==> src/rtl/l2_vc_pkg.sv <==
// Shared types and constants for the L2-side victim-cache requester.
package l2_vc_pkg;

    localparam int LINE_W   = 256;
    localparam int OFFSET_W = 5;
    localparam int ADDR_W   = 32;

    typedef enum logic [1:0] {
        IDLE   = 2'd0,
        LOOKUP = 2'd1,
        PUSH   = 2'd2,
        DONE   = 2'd3
    } state_e;

    localparam logic [ADDR_W-1:0] OFFSET_MASK = ADDR_W'((1 << OFFSET_W) - 1);

    function automatic logic [ADDR_W-1:0] line_addr(input logic [ADDR_W-1:0] a);
        return a & ~OFFSET_MASK;
    endfunction

endpackage

==> src/rtl/l2_victim_requester_if.sv <==
// L2 miss/evict request side plus victim-cache request side, with statistics.
interface l2_victim_requester_if #(
    parameter int CNT_W = 16
);
    import l2_vc_pkg::*;

    logic                 l2_req;
    logic                 l2_ready;
    logic [ADDR_W-1:0]    l2_address;
    logic                 l2_evict_valid;
    logic [ADDR_W-1:0]    l2_evict_address;
    logic [LINE_W-1:0]    l2_evict_data;
    logic                 l2_done;
    logic [LINE_W-1:0]    l2_fill_data;
    logic                 l2_fill_hit;
    logic                 l2_err;

    logic                 vc_read;
    logic                 vc_write;
    logic [ADDR_W-1:0]    vc_address;
    logic [ADDR_W-1:0]    vc_lru_address;
    logic [LINE_W-1:0]    vc_wdata;
    logic [LINE_W-1:0]    vc_rdata;
    logic                 vc_hit;
    logic                 vc_resp;

    logic [CNT_W-1:0]     hit_count;
    logic [CNT_W-1:0]     miss_count;

    modport master (
        input  l2_req, l2_address, l2_evict_valid, l2_evict_address, l2_evict_data,
        input  vc_rdata, vc_hit, vc_resp,
        output l2_ready, l2_done, l2_fill_data, l2_fill_hit, l2_err,
        output vc_read, vc_write, vc_address, vc_lru_address, vc_wdata,
        output hit_count, miss_count
    );

    modport slave (
        output l2_req, l2_address, l2_evict_valid, l2_evict_address, l2_evict_data,
        output vc_rdata, vc_hit, vc_resp,
        input  l2_ready, l2_done, l2_fill_data, l2_fill_hit, l2_err,
        input  vc_read, vc_write, vc_address, vc_lru_address, vc_wdata,
        input  hit_count, miss_count
    );

endinterface

==> src/rtl/l2_vc_sat_counter.sv <==
// Saturating up-counter; sticks at all-ones. Registered, 1-cycle update latency.
module l2_vc_sat_counter #(
    parameter int CNT_W = 16
) (
    input  logic             clk,
    input  logic             rst_n,
    input  logic             inc_i,
    output logic [CNT_W-1:0] out_o
);

    logic [CNT_W-1:0] cnt_q;

    always_ff @(posedge clk or negedge rst_n) begin
        if (!rst_n) begin
            cnt_q <= '0;
        end else if (inc_i && (cnt_q != {CNT_W{1'b1}})) begin
            cnt_q <= cnt_q + CNT_W'(1);
        end
    end

    assign out_o = cnt_q;

endmodule

==> src/rtl/l2_victim_requester.sv <==
// L2 miss -> victim-cache lookup, then optional victim push; l2_done 2 cycles after accept (3 with evict).
// One transaction in flight: l2_ready only in IDLE; vc_resp may stall each phase up to TIMEOUT_CYCLES.
module l2_victim_requester
    import l2_vc_pkg::*;
#(
    parameter int TIMEOUT_CYCLES = 1023,
    parameter int CNT_W          = 16
) (
    input  logic                          clk,
    input  logic                          rst_n,
    l2_victim_requester_if.master         req_if
);

    localparam int TMO_W = $clog2(TIMEOUT_CYCLES + 1);
    localparam logic [TMO_W-1:0] TMO_LAST = TMO_W'(TIMEOUT_CYCLES - 1);

    state_e              state_q, state_d;
    logic [TMO_W-1:0]    tmo_q, tmo_d;
    logic                err_q, err_d;

    logic [ADDR_W-1:0]   addr_q;
    logic                evict_vld_q;
    logic [ADDR_W-1:0]   evict_addr_q;
    logic [LINE_W-1:0]   evict_dat_q;
    logic [LINE_W-1:0]   fill_dat_q;
    logic                fill_hit_q;

    logic                latch_req;
    logic                lookup_done;
    logic                tmo_expire;

    assign tmo_expire = (tmo_q == TMO_LAST);

    always_comb begin
        state_d     = state_q;
        tmo_d       = tmo_q;
        err_d       = err_q;
        latch_req   = 1'b0;
        lookup_done = 1'b0;
        case (state_q)
            IDLE: begin
                if (req_if.l2_req) begin
                    latch_req = 1'b1;
                    err_d     = 1'b0;
                    tmo_d     = '0;
                    state_d   = LOOKUP;
                end
            end
            LOOKUP: begin
                if (req_if.vc_resp) begin
                    lookup_done = 1'b1;
                    tmo_d       = '0;
                    state_d     = evict_vld_q ? PUSH : DONE;
                end else if (tmo_expire) begin
                    err_d   = 1'b1;
                    state_d = DONE;
                end else begin
                    tmo_d = tmo_q + TMO_W'(1);
                end
            end
            PUSH: begin
                if (req_if.vc_resp) begin
                    state_d = DONE;
                end else if (tmo_expire) begin
                    err_d   = 1'b1;
                    state_d = DONE;
                end else begin
                    tmo_d = tmo_q + TMO_W'(1);
                end
            end
            DONE: begin
                state_d = IDLE;
            end
            default: begin
                state_d = IDLE;
            end
        endcase
    end

    always_ff @(posedge clk or negedge rst_n) begin
        if (!rst_n) begin
            state_q <= IDLE;
            tmo_q   <= '0;
            err_q   <= 1'b0;
        end else begin
            state_q <= state_d;
            tmo_q   <= tmo_d;
            err_q   <= err_d;
        end
    end

    // Request fields are frozen at acceptance; later input changes must not leak in.
    always_ff @(posedge clk or negedge rst_n) begin
        if (!rst_n) begin
            addr_q       <= '0;
            evict_vld_q  <= 1'b0;
            evict_addr_q <= '0;
            evict_dat_q  <= '0;
        end else if (latch_req) begin
            addr_q       <= line_addr(req_if.l2_address);
            evict_vld_q  <= req_if.l2_evict_valid;
            evict_addr_q <= line_addr(req_if.l2_evict_address);
            evict_dat_q  <= req_if.l2_evict_data;
        end
    end

    always_ff @(posedge clk or negedge rst_n) begin
        if (!rst_n) begin
            fill_dat_q <= '0;
            fill_hit_q <= 1'b0;
        end else if (lookup_done) begin
            fill_dat_q <= req_if.vc_rdata;
            fill_hit_q <= req_if.vc_hit;
        end
    end

    logic [CNT_W-1:0] hit_cnt;
    logic [CNT_W-1:0] miss_cnt;

    l2_vc_sat_counter #(.CNT_W(CNT_W)) u_hit_cnt (
        .clk   (clk),
        .rst_n (rst_n),
        .inc_i (lookup_done && req_if.vc_hit),
        .out_o (hit_cnt)
    );

    l2_vc_sat_counter #(.CNT_W(CNT_W)) u_miss_cnt (
        .clk   (clk),
        .rst_n (rst_n),
        .inc_i (lookup_done && !req_if.vc_hit),
        .out_o (miss_cnt)
    );

    assign req_if.l2_ready       = (state_q == IDLE);
    assign req_if.l2_done        = (state_q == DONE);
    assign req_if.l2_err         = (state_q == DONE) && err_q;
    assign req_if.l2_fill_data   = fill_dat_q;
    assign req_if.l2_fill_hit    = fill_hit_q;
    assign req_if.vc_read        = (state_q == LOOKUP);
    assign req_if.vc_write       = (state_q == PUSH);
    assign req_if.vc_address     = addr_q;
    assign req_if.vc_lru_address = evict_addr_q;
    assign req_if.vc_wdata       = evict_dat_q;
    assign req_if.hit_count      = hit_cnt;
    assign req_if.miss_count     = miss_cnt;

endmodule
==> src/flat_wrapper.sv <==
// flat-port wrapper written by rule: the top's interface ports become plain ports
module l2_victim_requester_flat import l2_vc_pkg::*;
#(
    parameter int TIMEOUT_CYCLES = 1023,
    parameter int CNT_W          = 16
)
  (clk, rst_n, req_if_l2_req, req_if_l2_address, req_if_l2_evict_valid, req_if_l2_evict_address, req_if_l2_evict_data, req_if_vc_rdata, req_if_vc_hit, req_if_vc_resp, req_if_l2_ready, req_if_l2_done, req_if_l2_fill_data, req_if_l2_fill_hit, req_if_l2_err, req_if_vc_read, req_if_vc_write, req_if_vc_address, req_if_vc_lru_address, req_if_vc_wdata, req_if_hit_count, req_if_miss_count);
  l2_victim_requester_if #(.CNT_W(CNT_W)) req_if_i ();
  input  logic clk;
  input  logic rst_n;
  input wire logic [$bits(req_if_i.l2_req)-1:0] req_if_l2_req;
  input wire logic [$bits(req_if_i.l2_address)-1:0] req_if_l2_address;
  input wire logic [$bits(req_if_i.l2_evict_valid)-1:0] req_if_l2_evict_valid;
  input wire logic [$bits(req_if_i.l2_evict_address)-1:0] req_if_l2_evict_address;
  input wire logic [$bits(req_if_i.l2_evict_data)-1:0] req_if_l2_evict_data;
  input wire logic [$bits(req_if_i.vc_rdata)-1:0] req_if_vc_rdata;
  input wire logic [$bits(req_if_i.vc_hit)-1:0] req_if_vc_hit;
  input wire logic [$bits(req_if_i.vc_resp)-1:0] req_if_vc_resp;
  output wire logic [$bits(req_if_i.l2_ready)-1:0] req_if_l2_ready;
  output wire logic [$bits(req_if_i.l2_done)-1:0] req_if_l2_done;
  output wire logic [$bits(req_if_i.l2_fill_data)-1:0] req_if_l2_fill_data;
  output wire logic [$bits(req_if_i.l2_fill_hit)-1:0] req_if_l2_fill_hit;
  output wire logic [$bits(req_if_i.l2_err)-1:0] req_if_l2_err;
  output wire logic [$bits(req_if_i.vc_read)-1:0] req_if_vc_read;
  output wire logic [$bits(req_if_i.vc_write)-1:0] req_if_vc_write;
  output wire logic [$bits(req_if_i.vc_address)-1:0] req_if_vc_address;
  output wire logic [$bits(req_if_i.vc_lru_address)-1:0] req_if_vc_lru_address;
  output wire logic [$bits(req_if_i.vc_wdata)-1:0] req_if_vc_wdata;
  output wire logic [$bits(req_if_i.hit_count)-1:0] req_if_hit_count;
  output wire logic [$bits(req_if_i.miss_count)-1:0] req_if_miss_count;
  assign req_if_i.l2_req = req_if_l2_req;
  assign req_if_i.l2_address = req_if_l2_address;
  assign req_if_i.l2_evict_valid = req_if_l2_evict_valid;
  assign req_if_i.l2_evict_address = req_if_l2_evict_address;
  assign req_if_i.l2_evict_data = req_if_l2_evict_data;
  assign req_if_i.vc_rdata = req_if_vc_rdata;
  assign req_if_i.vc_hit = req_if_vc_hit;
  assign req_if_i.vc_resp = req_if_vc_resp;
  assign req_if_l2_ready = req_if_i.l2_ready;
  assign req_if_l2_done = req_if_i.l2_done;
  assign req_if_l2_fill_data = req_if_i.l2_fill_data;
  assign req_if_l2_fill_hit = req_if_i.l2_fill_hit;
  assign req_if_l2_err = req_if_i.l2_err;
  assign req_if_vc_read = req_if_i.vc_read;
  assign req_if_vc_write = req_if_i.vc_write;
  assign req_if_vc_address = req_if_i.vc_address;
  assign req_if_vc_lru_address = req_if_i.vc_lru_address;
  assign req_if_vc_wdata = req_if_i.vc_wdata;
  assign req_if_hit_count = req_if_i.hit_count;
  assign req_if_miss_count = req_if_i.miss_count;
  l2_victim_requester #(.TIMEOUT_CYCLES(TIMEOUT_CYCLES), .CNT_W(CNT_W)) u_core (.clk(clk), .rst_n(rst_n), .req_if(req_if_i));
endmodule
==> config.mk <==
export PLATFORM = asap7
export DESIGN_NAME = l2_victim_requester_flat
export DESIGN_NICKNAME = d
export VERILOG_FILES = /design/src/rtl/l2_vc_pkg.sv /design/src/rtl/l2_victim_requester_if.sv /design/src/rtl/l2_vc_sat_counter.sv /design/src/rtl/l2_victim_requester.sv /design/src/flat_wrapper.sv
export SDC_FILE = /design/constraint.sdc
export NUM_CORES = 1
export LEC_CHECK = 0
export ABC_CLOCK_PERIOD_IN_PS = 620
export BUFFER_PORTS_ARGS = -buffer_cell BUFx4_ASAP7_75t_R
export CAP_MARGIN = 30
export CORE_AREA = 1 1 39.5 39.7
export CORNER = BC
export CTS_BUF_LIST = BUFx8_ASAP7_75t_R BUFx16f_ASAP7_75t_R
export DETAILED_ROUTE_END_ITERATION = 7
export DIE_AREA = 0 0 40.5 40.7
export PLACE_DENSITY_LB_ADDON = 0.2
export SYNTH_ARGS = -nofsm -noshare
export SYNTH_HDL_FRONTEND = slang
export SYNTH_SLANG_ARGS = --single-unit
==> constraint.sdc <==
# times in ps, capacitances in fF
create_clock -name clk -period 620 [get_ports clk]
set_clock_uncertainty 20 [all_clocks]
set_input_delay 186 -clock clk [delete_from_list [all_inputs] [get_ports clk]]
set_output_delay 186 -clock clk [all_outputs]
set_load 1 [all_outputs]
==> After elaboration in Yosys (flattened, before gate mapping) <==
Index checks and enable logic that the tools add are counted.
{ "totals": {"wordCells": 55, "in_bits": 582, "reg_bits": 613, "output_inout_bits": 614} }
{ "classes": {"n_eq_ne": 10, "reduce_logical": 12, "addsub": 3, "n_mux": 19} }
{ "op_table": {"columns": ["cell", "n"], "rows": [
  ["$mux W10", 4],
  ["$add A16 B1 Y16 const B", 2],
  ["$ne A16 B16 Y1 const B", 2],
  ["$pmux W10 S3", 1],
  ["$add A10 B1 Y10 const B", 1],
  ["$eq A10 B10 Y1 const B", 1],
  ["$mux W1", 8],
  ["$mux W2", 4],
  ["$pmux W2 S4", 1],
  ["$ne A2 B2 Y1 const B", 3],
  ["$logic_and A1 B1 Y1", 5],
  ["$eq A2 B2 Y1 const B", 2],
  ["$reduce_and A4 Y1", 1],
  ["$reduce_and A3 Y1", 1],
  ["$reduce_bool A3 Y1", 1],
  ["$eq A2 B1 Y1 const B", 1],
  ["$logic_not A2 Y1", 1],
  ["$ne A2 B1 Y1 const B", 1],
  ["$pmux W1 S2", 1],
  ["$reduce_bool A2 Y1", 1],
  ["$reduce_or A2 Y1", 1],
  ["$logic_not A1 Y1", 1]
]} }

==> Logic depth before layout (Yosys ltp) <==
Gate-level depths: netlist (run 1).
{ "depth": {"ltp_word": 4, "depth_mapped": 8, "mapped_depth_nobuf": 5} }

==> By module <==
From an unflattened synthesis (run 1), not the netlist that was laid out.
{ "unflattened": {"hier_cells": 2649, "hier_area_um2": 386.720} }
{ "by_module_without_submodules": {"columns": ["mod", "seq_area_each_um2", "cells_each", "n_inst", "area_per_inst_um2"], "rows": [
  ["l2_victim_requester", 220.245, 2489, 1, 362.371],
  ["l2_vc_sat_counter", 6.065, 80, 2, 12.174]
]} }

==> Worst setup path before layout (run 1) <==
No wires, ideal clock.
{ "synth_path": {"path_kind": "input to register", "from": "in req_if_vc_resp", "to": "reg u_core.u_hit_cnt.cnt_q[9] (netlist: u_core.u_hit_cnt.out_o[9])", "setup_ps": 14.7, "stages": 5, "setup_slack_ps": 263.1, "arrival_time_ps": 322.2, "required_ps": 585.3, "n_path_buf": 0, "path_cell_list": "INVx1 -> OR4x1 -> OR5x1 -> OR4x1 -> XNOR2x2"} }
{ "synth_between": {"elab_chain_cells": 4} }
{ "synth_rtl": {"columns": ["element", "line", "rtl"], "rows": [
  ["start, declared", "flat_wrapper.sv:18", "input wire logic [$bits(req_if_i.vc_resp)-1:0] req_if_vc_resp;"],
  ["$mux W1", "l2_victim_requester.sv:50", "if (req_if.vc_resp) begin"],
  ["$mux W1", "l2_victim_requester.sv:40", "case (state_q)"],
  ["$logic_and A1 B1 Y1", "l2_victim_requester.sv:123", ".inc_i (lookup_done && req_if.vc_hit),"],
  ["$logic_and A1 B1 Y1", "l2_vc_sat_counter.sv:16", "end else if (inc_i && (cnt_q != {CNT_W{1'b1}})) begin"],
  ["end signal, assigned", "l2_vc_sat_counter.sv:17", "cnt_q <= cnt_q + CNT_W'(1);"],
  ["end, declared", "l2_vc_sat_counter.sv:11", "logic [CNT_W-1:0] cnt_q;"]
]} }
Every way passes these cells.
A chain may end at the register's enable or synchronous reset.

==> Worst setup path in the final report (run 1) <==
{ "layout_path": {"from": "reg u_core.state_q[0]", "to": "out req_if_vc_read"} }
{ "layout_between": {"elab_chain_cells": 1} }
{ "layout_rtl": {"columns": ["element", "line", "rtl"], "rows": [
  ["start, declared", "l2_victim_requester.sv:17", "state_e state_q, state_d;"],
  ["start signal, assigned", "l2_victim_requester.sv:86", "state_q <= state_d;"],
  ["$eq A2 B1 Y1", "l2_victim_requester.sv:139", "assign req_if.vc_read = (state_q == LOOKUP);"],
  ["end, declared", "flat_wrapper.sv:24", "output wire logic [$bits(req_if_i.vc_read)-1:0] req_if_vc_read;"]
]} }
Every way passes these cells.

==> metrics.yaml, run 1 <==
crit_type: "flip-flop to output pin"
areaGrowthSynthToFinish_pct: 43.5
seq_area_frac_synth_pct: 60.4
clk_latency_ps: 79
grt_pass1_vias: 26800
critPathSlowestCell: "DFFASRHQNx1"
postLayoutCoreUtil_pct: 37.2
nFillCells: 7449
rows: 143
vdd_drop_max_uv: 4600
min_period_ps: 419
r2r_end: "u_core.req_if.vc_wdata[89]"
path_delay_family: "flip-flops"
drc: 0
core_area_um2: 1480
cp.buffers_inverters: 2
grt.overflow.total: 0
syn-instance-count: 2643
numCtsBuffers: 38
hpwl_mm: 10.7
critPathRequiredTime_ps: 414
yosys_warnings: 1
cts_buffer_depth: 3
grt_max_degree: 132
cts_sinks: 613
power_density_nw_per_um2: 13800
hp-class: "flip-flop to flip-flop"
syn-cell-area_um2: 384
nets: 4962
routabilityCongestion: 0.608
diodes: 0
grt_usage_pct: 9.54
die_height_um: 40.7
path_clk_slew_ps: 14
dr_total_vias: 29700
yosysTopAreaCellShare_pct: 60.4
post_cts_resized: 0
synth_seq_cells: 613
die_x_um: 40.5
final.setup.tns_ps: 0
timing.final.crit_share_pct: 67.5
avgSynthCellArea_um2: 0.145
post-cts-setup-buffers: 0
synthTopCellsByArea: "DFFASRHQNx1, AO21x1, NOR2x1"
cts_root_buf: "BUFx8"
end_kind: "output pin"
critical_path.max_fanout: 9
fmax_mhz: 2390
design_area_um2: 552
r2r_cells: 4
dieArea_um2: 1650
synthDistinctLibCells: 26
start_kind: "flip-flop"
cts_tree: "built"
cts_hold_buffers: 0
drv_cap: 0
p_leak_nw: 265
startpoint: "u_core.state_q[0]"
drt_wl_total_mm: 13.4
start_util_pct: 25.9
h-tree-depth: 2
placed_cell_area_um2: 537
first_iter_violations: 709
grt_setup_unrepaired: "false"
synth-main-ff-cell: "DFFASRHQNx1"
io_pins: 1196
endpoint: "req_if_vc_read"
finalMaxSlewViolations: 0
slowest_delay_ps: 63
synth_area_leader_cell: "DFFASRHQNx1"
viasPerCell: 6.23
grt_pass1_wl_mm: 18.8
drt-wirelength-per-cell_um: 2.82
drtPass1Iterations: 5
setup_viol: 0
crit_chain: "INVx1 > AND2x2 > BUFx4"
status: "finished clean"
synthArstFlopShare_pct: 100
drive_gt1_share_pct: 36.0
relSlewSlack_pct: 2.51
antenna_left: 0
finalHoldViolations: 0
worstMarginPinSlew_ps: 312
rrSetupSlack_ps: 288
portBuffers: 1175
worstPathArrival_ps: 213
r2r_start: "u_core.state_q[0]"
worstSetupPathDepth: 3
-- cell usage in the layout, fill, tap and decap left out, types with 5 or more instances in the layout --
cell type | Yosys | final
XNOR2x2 | 18 | 18
BUFx6f | 0 | 18
OR5x1 | 8 | 8
OA211x2 | 5 | 5
TIELOx1 | 1 | 10
OA21x2 | 7 | 7
OR4x2 | 5 | 5
OR2x2 | 8 | 8
OR4x1 | 13 | 13
AO21x1 | 571 | 571
OAI21x1 | 16 | 16
NOR2x1 | 325 | 325
OR3x1 | 13 | 12
TIEHIx1 | 1 | 613
AND2x2 | 266 | 266
BUFx16f | 0 | 34
INVx1 | 608 | 616
BUFx4 | 0 | 1174
BUFx8 | 0 | 10
BUFx3 | 0 | 25
DFFASRHQNx1 | 613 | 613
-- kinds of logic (layout without fill, tap and decap cells) --
| family | Yosys count | count (layout) | synth area share, % |
|---|---|---|---|
| buf+inv | 750 | 1891 | 9.61 |
| simple gates | 653 | 653 | 15.1 |
| flops | 613 | 613 | 60.4 |
| compound gates | 605 | 605 | 14.0 |
| xor+xnor | 20 | 20 | 0.842 |
| other cells | 2 | 623 | 0.0228 |
-- flip-flops by register name, summed over array words and instances, names as in the netlist, 2 cells and up --
register	cells
u_core.state_q	2
u_core.req_if.vc_address	27
u_core.u_hit_cnt.out_o	16
u_core.req_if.vc_lru_address	27
u_core.tmo_q	10
u_core.req_if.vc_wdata	256
u_core.u_miss_cnt.out_o	16
u_core.req_if.l2_fill_data	256
-- cell usage after synthesis (7+ instances only) --
library cell	n
DFFASRHQNx1	613
INVx1	608
AO21x1	571
NOR2x1	325
AND2x2	266
BUFx2	142
XNOR2x2	18
OAI21x1	16
OR3x1	13
OR4x1	13
OR2x2	8
OR5x1	8
OA21x2	7
-- where the power goes --
part / switching [mW] / total, mW / internal (mW)
Sequential: 0.397 / 2.85 / 2.45
Combinational: 1.54 / 3.63 / 2.09
Clock: 0.573 / 1.17 / 0.594
-- per-layer routing --
layer  wire (um)  track usage (%)  vias to the layer above  part of all wire, %
M7             0                0                        -                    0
M6             5                0                        0                0.037
M5          1800             7.15                        4                   13
M4          2080             7.16                      921                   15
M3          5340             16.2                     2142                   40
M2          4210             17.6                    15800                   31
M1             -                -                    10700                    -
-- worst min path at each step --
stage	from	to	slack, ps	depth (start not counted)
finish	u_core.err_q	u_core.err_q	18	1
global route	u_core.err_q	u_core.err_q	20	1
CTS	u_core.err_q	u_core.err_q	18	1
detailed placement	u_core.err_q	u_core.err_q	18	1
global placement	u_core.err_q	u_core.err_q	18	1
floorplan	u_core.err_q	u_core.err_q	17	1
-- area by class of cell --
type | count | area (um^2) | area share, %
sequential | 613 | 232 | 42.1
timing repair buffer | 1218 | 125 | 22.6
multi-input combinational | 1278 | 115 | 20.9
tie | 623 | 27.3 | 4.94
inverter | 608 | 26.6 | 4.82
clock buffer | 44 | 12.7 | 2.29
tap | 358 | 10.4 | 1.89
clock inverter | 21 | 2.27 | 0.412
-- per-stage QoR --
| step | std cells | setup slack, ps | hold slack (ps) | power, mW |
|---|---|---|---|---|
| after floorplan | 3264 | 263 | 16.6 | 4.78 |
| after global placement | 4698 | 188 | 17.9 | 6.53 |
| after detailed placement | 4698 | 198 | 18.2 | 6.54 |
| after CTS | 4763 | 192 | 18.4 | 7.71 |
| after global routing | 4763 | 188 | 19.6 | 7.93 |
| final | 4763 | 201 | 18.2 | 7.64 |
(Power assumes the default switching activity.)
==> run 2: changes to the inputs <==
- ABC_CLOCK_PERIOD_IN_PS: 620 -> 341
- CORE_AREA: 1 1 39.5 39.7 -> 1 1 40 40.2
- DIE_AREA: 0 0 40.5 40.7 -> 0 0 41 41.2
- clock period: 620 -> 341 ps (I/O delays scaled with it)
==> run 2 against run 1 <==
  * Setup slack worse by 180 ps
  * Final area is 1.0% higher
  * Register-to-register slack worse by 210 ps
  * Cell count is 0.97% higher
  * Critical endpoint is now req_if_l2_err
  * Highest routed layer unchanged
==> metrics.yaml, run 2 (synthesized netlist as in run 1, its figures left out) <==
status: "finished clean"  # unchanged
drc: 0  # unchanged
nets: 5003  # was 4,962
end_kind: "output pin"  # unchanged
design_area_um2: 557  # was 552 um^2
setup_viol: 0  # unchanged
rows: 144  # was 143
numCtsBuffers: 38  # unchanged
p_leak_nw: 270  # was 265 nW
fmax_mhz: 3150
placed_cell_area_um2: 541  # was 537 um^2
layout_commonest_cell: "BUFx4"  # unchanged
routabilityCongestion: 0.605  # was 0.608
p_seq_share_pct: 36.7  # was 37.3%
worstMarginPinSlew_ps: 182  # was 312 ps
grt_max_degree: 77  # was 132
dieArea_um2: 1690  # was 1650 um^2
viasPerCell: 6.26  # was 6.23
portBuffers: 1175  # unchanged
drt-wirelength-per-cell_um: 2.90  # was 2.82 um
drv_cap: 0  # unchanged
critPathRequiredTime_ps: 219  # was 414 ps
clkPwrFrac_pct: 15.6  # was 15.3%
grt_pass1_wl_mm: 19.1  # was 18.8 mm
start_kind: "flip-flop"  # unchanged
areaGrowthSynthToFinish_pct: 45.0  # was 43.5%
final_cell_mix: "BUFx4, INVx1, DFFASRHQNx1, TIEHIx1, AO21x1"  # unchanged
finalHoldViolations: 0  # unchanged
antenna_left: 0  # unchanged
grt_pass1_vias: 27100  # was 26.8k
crit_type: "flip-flop to output pin"  # unchanged
nFillCells: 7605  # was 7,449
clk_latency_ps: 75  # was 79 ps
grt.overflow.total: 0  # unchanged
final.setup.tns_ps: 0  # unchanged
diodes: 0  # unchanged
start_util_pct: 25.4  # was 25.9%
drtPass1Iterations: 4  # was 5
grt_setup_unrepaired: "false"  # unchanged
min_period_ps: 318
cts_tree: "built"  # unchanged
combPwrFrac_pct: 47.7  # was 47.5%
grt_usage_pct: 9.59  # was 9.54%
power_switching_mw: 4.62  # was 2.51 mW
cts_root_buf: "BUFx8"  # unchanged
die_height_um: 41.2  # was 40.7 um
io_pins: 1196  # unchanged
cts_buffer_depth: 3  # unchanged
h-tree-depth: 2  # unchanged
finalMaxSlewViolations: 0  # unchanged
timing.final.crit_share_pct: 93.1
die_x_um: 41  # was 40.5 um
worstPathArrival_ps: 195  # was 213 ps
vdd_drop_max_uv: 5800  # was 4600 uV
relSlewSlack_pct: 43.3  # was 2.51%
drt_wl_total_mm: 13.9  # was 13.4 mm
power_density_nw_per_um2: 25300  # was 13,800 nW/um^2
first_iter_violations: 642  # was 709
drive_gt1_share_pct: 36.7  # was 36.0%
cts_sinks: 613  # unchanged
hpwl_mm: 11.3  # was 10.7 mm
hp-class: "input pin to asynchronous set/reset pin"  # was flip-flop to flip-flop
path_clk_slew_ps: 13  # was 14 ps
core_area_um2: 1510  # was 1480 um^2
p_int_mw: 9.46  # was 5.13 mW
rrSetupSlack_ps: 76  # was 288 ps
critical_path.max_fanout: 5  # was 9
swShare_pct: 32.8  # about the same
dr_total_vias: 30100  # was 29.7k
-- run 2: cell count changes in the layout (fill, tap and decap cells not counted), moves of 2 or more --
cell	previous run	this run
BUFx3	25	45
BUFx6f	18	38
BUFx16f	34	36
BUFx8	10	12
-- run 2: path summary, 6_finish.rpt --
| check | start | endpoint | cells after the start |
|---|---|---|---|
| min in group clk | u_core.err_q | u_core.err_q | 1 |
| hold / removal | rst_n | u_core.req_if.l2_fill_data[185] | 2 |
| hold reg to reg | u_core.err_q | u_core.err_q | 1 |
| max in group asynchronous | rst_n | u_core.req_if.l2_fill_data[109] | 3 |
| setup reg to reg | u_core.u_miss_cnt.out_o[1] | u_core.u_miss_cnt.out_o[13] | 5 |
| setup / recovery | u_core.state_q[0] | req_if_l2_err | 4 |
-- run 2: final cells by class --
type                            instances  area, um^2  area share [%]
Tap cell                              361        10.5            1.89
Tie cell                              623        27.3            4.89
Clock buffer                           48        13.6            2.45
Inverter                              608        26.6            4.77
Sequential cell                       613         232            41.7
Multi-Input combinational cell       1278         115            20.7
Timing Repair Buffer                 1259         130            23.3
Clock inverter                         19        2.03           0.364
-- run 2: critical path, cell delays in order (launching register included) --
cell         delay (ps)
DFFASRHQNx1          52
BUFx3                22
OR3x1                21
INVx1                 6
BUFx4                18
-- run 2: metal layers --
metal | part of all wire (%) | up-vias | GRT usage, % | routed length, um
M1 | - | 10800 | - | -
M2 | 31 | 16100 | 18.0 | 4360
M3 | 40 | 2199 | 16.6 | 5610
M4 | 16 | 963 | 6.97 | 2220
M5 | 12 | 32 | 6.69 | 1720
M6 | 0.050 | 0 | 0 | 7
M7 | 0 | - | 0 | 0
-- run 2: metrics by stage --
| step | hold slack (ps) | std cells | setup slack (ps) | utilization, % | power, mW |
|---|---|---|---|---|---|
| final | 16.8 | 4809 | 23.4 | 36.8 | 14.1 |
| after floorplan | 16.6 | 3264 | 67.8 | - | 8.70 |
| after global routing | 9.65 | 4809 | 9.61 | 36.8 | 14.6 |
| after detailed placement | 18.0 | 4736 | 26.3 | 35.7 | 12.0 |
| after global placement | 17.8 | 4736 | 27.5 | 35.7 | 12.0 |
| after CTS | 10.2 | 4804 | 0.497 | 36.8 | 14.2 |
-- run 2: what timing repair did --
action,4_1_cts,5_1_grt
setup endpoints to repair,0,2
setup buffers,0,5
resized for setup,0,0
hold endpoints to repair,6,0
hold buffers,1,0
-- run 2: power by group through the flow --
stage / combinational, mW / clock [mW] / sequential (mW)
after floorplan: 3.55 / 0 / 5.15
after global placement: 6.75 / 0 / 5.23
after detailed placement: 6.75 / 0 / 5.24
after CTS: 6.78 / 2.23 / 5.18
after global routing: 7.06 / 2.31 / 5.24
final: 6.72 / 2.19 / 5.17
==> run 3: changes to the inputs <==
- BUFFER_PORTS_ARGS: -buffer_cell BUFx4_ASAP7_75t_R -> -buffer_cell BUFx2_ASAP7_75t_R
==> run 3 against run 2 <==
  * Via count grew 0.21%
  * Clock-buffer cell count decreased by 8
  * Utilization is 2.4 points lower
  * Worst hold slack got worse by 2.1 ps
  * Cell count unchanged
  * Routed wire length fell by 1.4%
  * Sequential share of layout area up 2.9 points
  * Flip-flop and latch count is the same
  * Final area is 6.5% lower
  * Combinational power shrank 14%
==> metrics.yaml, run 3 (synthesized netlist as in run 1, its figures left out) <==
hp-class: "input pin to asynchronous set/reset pin"  # unchanged
cts_root_buf: "BUFx8"  # unchanged
wl_m3_mm: 5.48  # was 5.61 mm
finalHoldViolations: 0  # unchanged
critPathRequiredTime_ps: 219  # about the same
critical_path.max_fanout: 6  # was 5
use_m2_pct: 18.4  # was 18.0%
grt_usage_pct: 9.41  # was 9.59%
cts_sinks: 613  # unchanged
rows: 144  # unchanged
grt_pass1_wl_mm: 18.8  # was 19.1 mm
path_delay_family: "flip-flops"  # unchanged
portBuffers: 1175  # unchanged
areaGrowthSynthToFinish_pct: 35.6  # was 45.0%
cts_hold_buffers: 0  # was 1
p_leak_nw: 233  # was 270 nW
viasPerCell: 6.28  # was 6.26
drc: 0  # unchanged
drt_wl_total_mm: 13.7  # was 13.9 mm
path_clk_slew_ps: 19  # was 13 ps
dr_total_vias: 30200  # was 30.1k
finalMaxSlewViolations: 0  # unchanged
first_iter_violations: 660  # was 642
final_cell_mix: "BUFx2, INVx1, DFFASRHQNx1, TIEHIx1, AO21x1"  # was BUFx4, INVx1, DFFASRHQNx1, TIEHIx1, AO21x1
grt.overflow.total: 0  # unchanged
clk_latency_ps: 77  # was 75 ps
io_pins: 1196  # unchanged
critPathSlowestCell: "DFFASRHQNx1"  # unchanged
h-tree-depth: 2  # unchanged
nFillCells: 7687  # was 7,605
grt_use_m3_pct: 16.1  # was 16.6%
core_area_um2: 1510  # unchanged
cts_buffer_depth: 3  # unchanged
grt.busiest_layer: "M2"  # unchanged
timing.final.crit_share_pct: 92.6  # was 93.1%
min_period_ps: 316  # was 318 ps
hpwl_mm: 11.2  # was 11.3 mm
worstMarginPinSlew_ps: 227  # was 182 ps
diodes: 0  # unchanged
numCtsBuffers: 37  # was 38
drive_gt1_share_pct: 36.7  # about the same
fmax_mhz: 3170  # was 3150 MHz
dieArea_um2: 1690  # unchanged
grt_max_degree: 126  # was 77
drv_cap: 0  # unchanged
antenna_left: 0  # unchanged
setup_viol: 0  # unchanged
fin_cells: 4809  # unchanged
dp_cells: 4740  # was 4,736
total_power_mw: 13.0  # was 14.1 mW
post-cts-setup-buffers: 0  # unchanged
power_density_nw_per_um2: 25000  # was 25,300 nW/um^2
slowest_delay_ps: 55  # was 52 ps
vdd_drop_max_uv: 5800  # about the same
grt_setup_unrepaired: "false"  # unchanged
dr_wl_m4_mm: 2.10  # was 2.22 mm
cts_tree: "built"  # unchanged
drt-wirelength-per-cell_um: 2.86  # was 2.90 um
end_kind: "output pin"  # unchanged
start_util_pct: 25.4  # unchanged
postLayoutCoreUtil_pct: 34.4  # was 36.8%
grt_pass1_vias: 26700  # was 27.1k
worstPathArrival_ps: 194  # was 195 ps
crit_chain: "BUFx6f > OR3x1 > INVx1 > BUFx2"  # was BUFx3 > OR3x1 > INVx1 > BUFx4
start_kind: "flip-flop"  # unchanged
nets: 5004  # was 5,003
wl_m2_mm: 4.46  # was 4.36 mm
post_cts_resized: 0  # unchanged
grt_use_m4_pct: 6.28  # was 6.97%
final.setup.tns_ps: 0  # unchanged
drtPass1Iterations: 5  # was 4
die_x_um: 41  # unchanged
cp.buffers_inverters: 3  # unchanged
die_height_um: 41.2  # unchanged
crit_type: "flip-flop to output pin"  # unchanged
layout_commonest_cell: "BUFx2"  # was BUFx4
status: "finished clean"  # unchanged
routabilityCongestion: 0.607  # was 0.605
relSlewSlack_pct: 29.2  # was 43.3%
run 3: worst paths after layout:
check | cells after the start | slack (ps) | from | to
setup reg to reg | 5 | 52 | u_core.state_q[1] | u_core.req_if.vc_wdata[244]
min in group clk | 2 | 16 | req_if_l2_evict_data[246] | u_core.req_if.vc_wdata[246]
hold / removal | 1 | 15 | rst_n | u_core.req_if.l2_fill_data[183]
hold reg to reg | 1 | 18 | u_core.err_q | u_core.err_q
max in group asynchronous | 2 | 162 | rst_n | u_core.req_if.l2_fill_data[72]
setup / recovery | 4 | 25 | u_core.state_q[1] | req_if_l2_err
run 3: layout make-up:
| class | count | area, um^2 | area share, % |
|---|---|---|---|
| sequential | 613 | 232 | 44.6 |
| multi-input combinational | 1278 | 115 | 22.1 |
| timing repair buffer | 1261 | 95.0 | 18.2 |
| tie | 623 | 27.3 | 5.23 |
| inverter | 608 | 26.6 | 5.10 |
| clock buffer | 40 | 12.0 | 2.29 |
| tap | 361 | 10.5 | 2.02 |
| clock inverter | 25 | 2.26 | 0.434 |
run 3: report_power, final:
part           switching (mW)  internal, mW  total (mW)
logic                    2.85          2.95        5.79
registers               0.722          4.45        5.17
clock network            1.04          1.03        2.07
total                    4.61          8.42        13.0
run 3: per-stage QoR:
step | setup WS [ps] | area, um^2 | hold slack [ps]
after floorplan | 67.8 | 412 | 16.6
after global placement | 30.9 | 507 | 18.1
after detailed placement | 30.2 | 507 | 18.3
after CTS | 0.551 | 521 | 2.07
after global routing | 11.0 | 521 | 6.36
final | 25.2 | 521 | 14.6
run 3: per-layer routing:
layer | part of all wire (%) | vias up
M1 | - | 10800
M3 | 40 | 2193
M6 | 0 | 0
M7 | 0 | -
M2 | 32 | 16200
M4 | 15 | 917
M5 | 12 | 6
